**src/rtl/div_seq_ctrl.sv**
```systemverilog
// -----------------------------------------------------------------------------
// div_seq_ctrl
//   Multi-cycle radix-2 restoring divider with its sequencing FSM, serving the
//   EX stage's divide port. One quotient bit is produced per cycle on absolute
//   values. The sign fix-up is applied when the result is registered.
//
// Ports
//   clk       in   1        clock, all state on rising edge
//   rst       in   1        asynchronous, active-high reset
//   start     in   1        div_sel from EX (level, held until valid seen)
//   sign      in   1        1 = signed DIV, 0 = unsigned DIVU
//   flush     in   1        abort the current operation, return to IDLE
//   stall     in   1        hold DONE (valid and result) while high
//   dividend  in   WIDTH    operand rs
//   divisor   in   WIDTH    operand rt
//   result    out  2*WIDTH  {quotient, remainder}
//   valid     out  1        result valid, high in DONE only
//   busy      out  1        high in DIVZ and BUSY
// -----------------------------------------------------------------------------
module div_seq_ctrl #(
   parameter int WIDTH = 32
) (
   input  logic                 clk,
   input  logic                 rst,
   input  logic                 start,
   input  logic                 sign,
   input  logic                 flush,
   input  logic                 stall,
   input  logic [WIDTH-1:0]     dividend,
   input  logic [WIDTH-1:0]     divisor,
   output logic [2*WIDTH-1:0]   result,
   output logic                 valid,
   output logic                 busy
);

   localparam int CW = $clog2(WIDTH) + 1;
   localparam logic [CW-1:0] CNT_ONE  = CW'(1);
   localparam logic [CW-1:0] CNT_LAST = CW'(WIDTH - 1);

   typedef enum logic [1:0] {
      S_IDLE = 2'd0,
      S_DIVZ = 2'd1,
      S_BUSY = 2'd2,
      S_DONE = 2'd3
   } state_t;

   state_t               state_q, state_d;
   logic                 qneg_q, qneg_d;     // quotient must be negated at the end
   logic                 rneg_q, rneg_d;     // remainder must be negated at the end
   logic [WIDTH-1:0]     dvsr_q, dvsr_d;     // |divisor|
   logic [WIDTH-1:0]     rem_q, rem_d;       // partial remainder
   logic [WIDTH-1:0]     quot_q, quot_d;     // |dividend| shifting out, quotient shifting in
   logic [CW-1:0]        cnt_q, cnt_d;
   logic [2*WIDTH-1:0]   result_q, result_d;
   logic                 valid_q, valid_d;
   logic                 busy_q, busy_d;

   logic [WIDTH:0]       rem_sh_s;
   logic [WIDTH:0]       trial_s;
   logic [WIDTH-1:0]     rem_n_s;
   logic [WIDTH-1:0]     quot_n_s;
   logic [WIDTH-1:0]     q_fix_s;
   logic [WIDTH-1:0]     r_fix_s;

   // Next-state, datapath iteration and registered-output computation.
   always_comb begin
      state_d  = state_q;
      qneg_d   = qneg_q;
      rneg_d   = rneg_q;
      dvsr_d   = dvsr_q;
      rem_d    = rem_q;
      quot_d   = quot_q;
      cnt_d    = cnt_q;
      result_d = result_q;

      // One restoring step: shift {rem,quot} left, try subtracting the divisor.
      // With rem < divisor, a non-negative trial always fits in WIDTH bits, so
      // the top bit of the WIDTH+1 bit trial is exactly the "negative" flag.
      rem_sh_s = {rem_q, quot_q[WIDTH-1]};
      trial_s  = rem_sh_s - {1'b0, dvsr_q};
      rem_n_s  = trial_s[WIDTH] ? rem_sh_s[WIDTH-1:0] : trial_s[WIDTH-1:0];
      quot_n_s = {quot_q[WIDTH-2:0], ~trial_s[WIDTH]};
      q_fix_s  = qneg_q ? -quot_n_s : quot_n_s;
      r_fix_s  = rneg_q ? -rem_n_s  : rem_n_s;

      if (flush) begin
         state_d = S_IDLE;
      end else begin
         case (state_q)
            S_IDLE: begin
               if (start) begin
                  qneg_d = sign & (dividend[WIDTH-1] ^ divisor[WIDTH-1]);
                  rneg_d = sign & dividend[WIDTH-1];
                  quot_d = (sign && dividend[WIDTH-1]) ? -dividend : dividend;
                  dvsr_d = (sign && divisor[WIDTH-1])  ? -divisor  : divisor;
                  rem_d  = '0;
                  cnt_d  = '0;
                  state_d = (divisor == '0) ? S_DIVZ : S_BUSY;
               end else begin
                  state_d = S_IDLE;
               end
            end
            S_DIVZ: begin
               state_d  = S_DONE;
               result_d = '0;
            end
            S_BUSY: begin
               rem_d  = rem_n_s;
               quot_d = quot_n_s;
               cnt_d  = cnt_q + CNT_ONE;
               if (cnt_q == CNT_LAST) begin
                  state_d  = S_DONE;
                  result_d = {q_fix_s, r_fix_s};
               end else begin
                  state_d = S_BUSY;
               end
            end
            S_DONE: begin
               // start is deliberately ignored here so a held div_sel cannot
               // re-issue the instruction that just completed.
               state_d = stall ? S_DONE : S_IDLE;
            end
            default: begin
               state_d = S_IDLE;
            end
         endcase
      end

      valid_d = (state_d == S_DONE);
      busy_d  = (state_d == S_DIVZ) || (state_d == S_BUSY);
   end

   // State and datapath registers with asynchronous reset.
   always_ff @(posedge clk or posedge rst) begin
      if (rst) begin
         state_q  <= S_IDLE;
         qneg_q   <= 1'b0;
         rneg_q   <= 1'b0;
         dvsr_q   <= '0;
         rem_q    <= '0;
         quot_q   <= '0;
         cnt_q    <= '0;
         result_q <= '0;
         valid_q  <= 1'b0;
         busy_q   <= 1'b0;
      end else begin
         state_q  <= state_d;
         qneg_q   <= qneg_d;
         rneg_q   <= rneg_d;
         dvsr_q   <= dvsr_d;
         rem_q    <= rem_d;
         quot_q   <= quot_d;
         cnt_q    <= cnt_d;
         result_q <= result_d;
         valid_q  <= valid_d;
         busy_q   <= busy_d;
      end
   end

   assign result = result_q;
   assign valid  = valid_q;
   assign busy   = busy_q;

endmodule

```
**config.mk**
```make
export PLATFORM = asap7
export DESIGN_NAME = div_seq_ctrl
export DESIGN_NICKNAME = d
export VERILOG_FILES = /design/src/rtl/div_seq_ctrl.sv
export SDC_FILE = /design/constraint.sdc
export NUM_CORES = 1
export LEC_CHECK = 0
export ABC_AREA = 1
export ABC_CLOCK_PERIOD_IN_PS = 430
export BUFFER_PORTS_ARGS = -buffer_cell BUFx2_ASAP7_75t_R
export CORE_ASPECT_RATIO = 0.9
export CORE_MARGIN = 1
export CORE_UTILIZATION = 55
export CORNER = BC
export CTS_CLUSTER_DIAMETER = 8
export DETAILED_ROUTE_END_ITERATION = 10
export PLACE_DENSITY = 0.87
export SYNTH_ARGS = -nofsm -noshare
export SYNTH_HDL_FRONTEND = slang
export SYNTH_SLANG_ARGS = --single-unit
```
**constraint.sdc**
```tcl
# times in ps, capacitances in fF
create_clock -name clk -period 430 [get_ports clk]
set_input_delay 0 -clock clk [delete_from_list [all_inputs] [get_ports clk]]
set_output_delay 0 -clock clk [all_outputs]
set_load 3 [all_outputs]
```
==> run summary <==
Max-cap violation count: 0
Worst setup path class: flop to flop
Antenna Violating Nets Remaining: 0
# nets final: 2374
Total via count in the routed design: 17700
Combinational cell fraction of total power: 50.2%
Maximum achievable frequency: 2390 MHz
Register bit total from synthesis: 172
Clock network latency to the later pin of the worst-skew pair: 68 ps
Core area: 400 um^2
Combinational family with the most area after synthesis: compound AO/OA/AOI/OAI gates
Final weighted congestion of routability-driven global placement: 0.635
Worst setup skew after layout: 7.68 ps
Die area: 489 um^2
Global-route wire length before repair: 8.32 mm
Status: finished, final reports clean
Xor and xnor fraction of the mapped netlist area: 10.5%
Clock root buffer: BUFx4_ASAP7_75t_R
Half-perimeter wire length of the detailed placement result: 4.05 mm
Post-route minimum period: 418 ps
Final cycle utilization of the critical path: 97.3%
TritonCTS clock tree: built
Part of the Yosys area used for sequential elements: 29.3%
Power density cells: 9650 nW/um^2
M2 layer wirelength in the final routing: 1.88 mm
Slew margin rel.: 36.5%
Critical Path End Type: flop
RSZ-0062 raised after global routing: no
Aggregate global-route resource usage: 13.1%
Area added between synthesis and finish: 18.8%
Sequential cell fraction of total power: 28.7%
M4 wirelength from detailed routing: 761 um
CTS H-Tree Depth: 4
Antenna fix cells: 0
VDD IR-drop max: 4290 uV
Post-synthesis area per instance: 0.126 um^2
Fin cells: 2456
Final routed wirelength across all metal layers: 5.27 mm
Num CTS Buffers: 17
Mean routed wirelength per cell: 2.15 um
Effective utilization at floorplan: 55.6%
Ys async rst share: 100%
Layout Utilization: 66.1%
Vias in the first global route: 16100
Most used DFF post-synth: DFFASRHQNx1_ASAP7_75t_R
Clock share of power: 21.1%
Post-Route Hold Slack: 0.668 ps
Sw power: 1.09 mW
Switching part of the total power: 42.9%
Static power due to leakage: 150 nW
Filler cell count: 1945
GR Overflow Total: 0
Compound-Gate Fraction of Synth Area: 25.9%
Max Transition Viols Final: 0
Most frequent cells in the layout: 386 x BUFx2_ASAP7_75t_R, 274 x INVx1_ASAP7_75t_R, 198 x NOR2x1_ASAP7_75t_R
Cell area after synthesis: 223 um^2
Slew at the pin closest to its max-slew limit: 203 ps
Count of boundary I/O pins: 136
M3 routed WL: 2.51 mm
Maximum net fanout on the critical path: 11
Number of clock sinks: 172
Internal power component: 1.46 mW
Via density per instance: 7.21
Category of the worst setup path launch point: flop
Clk buf depth: 2
Starting DRT DRC Count: 350
Worst min-delay path class: primary input to flop
Top layer reached by signal wires: M6
Fraction of post-synthesis cell area in the top cell type by area: 29.3%
Num rows: 70
Largest net degree at the start of global routing: 59
Horiz. Die Dim: 23.2 um
Share of layout cells above drive strength 1: 33.2%
Hold Fails Final Rpt: 0
Cell taking the most area after synthesis: DFFASRHQNx1_ASAP7_75t_R
Leading cell type in the layout, fill and taps excluded: BUFx2_ASAP7_75t_R
Most area-consuming cells after synthesis: DFFASRHQNx1_ASAP7_75t_R 29%, NOR2x1_ASAP7_75t_R 7.8%, XOR2x2_ASAP7_75t_R 7.5%, OAI21x1_ASAP7_75t_R 6.3%, NAND2x1_ASAP7_75t_R 6.2%
Required time of the critical path: 483 ps
Vert. Die Dim: 21.1 um
Basic-gate share of the synthesized area counting and, or, nand and nor cells: 25.7%
DRC violations left: 0
Count of placed standard cells including taps: 2173
Port bufs: 135
Total Negative Setup Slacks: 0 ps
Arrival time of data at the critical path endpoint: 471 ps
Count of endpoints failing setup in the final report: 0
Ys Warns: 1
Pre-Repair DR Iteration Count: 4
Clock slew seen by the registers of the worst setup and hold paths: 15 ps
Count of different cell masters after synthesis: 48
Cells after Synth: 1771
Area share of fa/ha/maj cells after synthesis: 0.151%
-- cells by family after synthesis --
| group | after synthesis |
|---|---|
| compound gates | 516 |
| xor+xnor | 145 |
| fa+ha+maj | 2 |
| buf+inv | 354 |
| flops | 172 |
| other cells | 1 |
| simple gates | 581 |
-- synthesized netlist by cell type (4+ instances only) --
| cell | number |
|---|---|
| XNOR2x2_ASAP7_75t_R | 34 |
| NAND2x2_ASAP7_75t_R | 28 |
| NOR2x1_ASAP7_75t_R | 199 |
| OAI21x1_ASAP7_75t_R | 120 |
| AND3x1_ASAP7_75t_R | 41 |
| BUFx3_ASAP7_75t_R | 6 |
| INVx1_ASAP7_75t_R | 275 |
| NAND2x1_ASAP7_75t_R | 158 |
| XOR2x2_ASAP7_75t_R | 104 |
| XNOR2x1_ASAP7_75t_R | 4 |
| AO21x1_ASAP7_75t_R | 141 |
| NOR2x2_ASAP7_75t_R | 22 |
| NAND3x1_ASAP7_75t_R | 14 |
| AOI21x1_ASAP7_75t_R | 102 |
| OR4x1_ASAP7_75t_R | 6 |
| OAI22x1_ASAP7_75t_R | 31 |
| BUFx2_ASAP7_75t_R | 50 |
| NAND3x2_ASAP7_75t_R | 4 |
| DFFASRHQNx1_ASAP7_75t_R | 172 |
| AO32x1_ASAP7_75t_R | 4 |
| NOR3x1_ASAP7_75t_R | 11 |
| AND4x1_ASAP7_75t_R | 13 |
| AND2x2_ASAP7_75t_R | 69 |
| BUFx6f_ASAP7_75t_R | 10 |
| OA21x2_ASAP7_75t_R | 40 |
| AO22x1_ASAP7_75t_R | 72 |
| INVx2_ASAP7_75t_R | 8 |
-- routing by layer --
| layer | track usage, % | vias to the layer above |
|---|---|---|
| M7 | 0 | - |
| M6 | 0 | 0 |
| M5 | 1.91 | 4 |
| M4 | 3.86 | 133 |
| M3 | 25.7 | 1410 |
| M2 | 32.7 | 9553 |
| M1 | - | 6610 |
-- cell type report --
type	count	area [um^2]	share of cell area, %
tie cells	172	7.52	2.84
clock buffers	20	3.85	1.46
inverters	284	12.6	4.76
well taps	140	4.08	1.54
flip-flops and latches	172	65.2	24.7
repair buffers	412	30.7	11.6
multi-input cells	1244	139	52.4
clock inverters	12	1.87	0.706
-- state kept, by name, indices dropped and copies added, names as in the netlist --
signal	cells
qneg_q	1
result	64
busy	1
rneg_q	1
valid	1
rem_q	32
state_q	2
cnt_q	6
dvsr_q	32
quot_q	32
-- power by group through the flow --
stage / sequential, mW / clock, mW / combinational, mW
2_1_floorplan: 0.695 / 0 / 1.07
3_3_place_gp: 0.735 / 0 / 1.17
3_5_place_dp: 0.738 / 0 / 1.19
4_1_cts: 0.728 / 0.537 / 1.27
5_1_grt: 0.738 / 0.555 / 1.33
6_report: 0.732 / 0.539 / 1.28
-- critical path, stage by stage, from the launching register on --
cell and delay (ps):
DFFASRHQNx1_ASAP7_75t_R 52, NOR2x1_ASAP7_75t_R 21, FAx1_ASAP7_75t_R 32, INVx1_ASAP7_75t_R 19, NOR2x1_ASAP7_75t_R 12, OAI21x1_ASAP7_75t_R 9
OAI21x1_ASAP7_75t_R 18, NAND2x1_ASAP7_75t_R 10, AOI21x1_ASAP7_75t_R 18, OAI21x1_ASAP7_75t_R 16, NAND2x2_ASAP7_75t_R 30, BUFx3_ASAP7_75t_R 31
OAI21x1_ASAP7_75t_R 18, NAND2x2_ASAP7_75t_R 19, NOR2x2_ASAP7_75t_R 10, AND2x4_ASAP7_75t_R 18, AND2x2_ASAP7_75t_R 15, NAND2x1_ASAP7_75t_R 10
OAI21x1_ASAP7_75t_R 10, AND2x2_ASAP7_75t_R 22, OAI21x1_ASAP7_75t_R 8
-- worst paths after layout --
path / slack (ps) / startpoint / cells after the start / end
min: 0.7 / divisor[8] / 6 / dvsr_q[8]$_DFFE_PP0P_
max reg2reg: 12 / dvsr_q[0]$_DFFE_PP0P_ / 20 / result[31]$_DFFE_PP0P_
min in group asynchronous: 10 / rst / 7 / quot_q[30]$_DFFE_PP0P_
min reg2reg: 39 / result[20]$_DFFE_PP0P_ / 1 / result[20]$_DFFE_PP0P_
max in group asynchronous: 334 / rst / 7 / dvsr_q[0]$_DFFE_PP0P_
max: 12 / dvsr_q[0]$_DFFE_PP0P_ / 20 / result[31]$_DFFE_PP0P_
-- timing repair --
item                       4_1_cts  5_1_grt
setup endpoints to repair        0        6
hold endpoints to repair       130        0
resized for setup                0        2
hold buffers                   250        0
setup buffers                    0        1
-- through the flow --
stage	instance area (um^2)	power, mW	setup slack, ps
2_1_floorplan	230	1.76	28.6
3_3_place_gp	240	1.91	22.8
3_5_place_dp	240	1.92	10.2
4_1_cts	264	2.53	5.83
5_1_grt	264	2.62	0.0272
6_report	264	2.55	11.8
No activity file was read; power rests on OpenSTA's default activity.
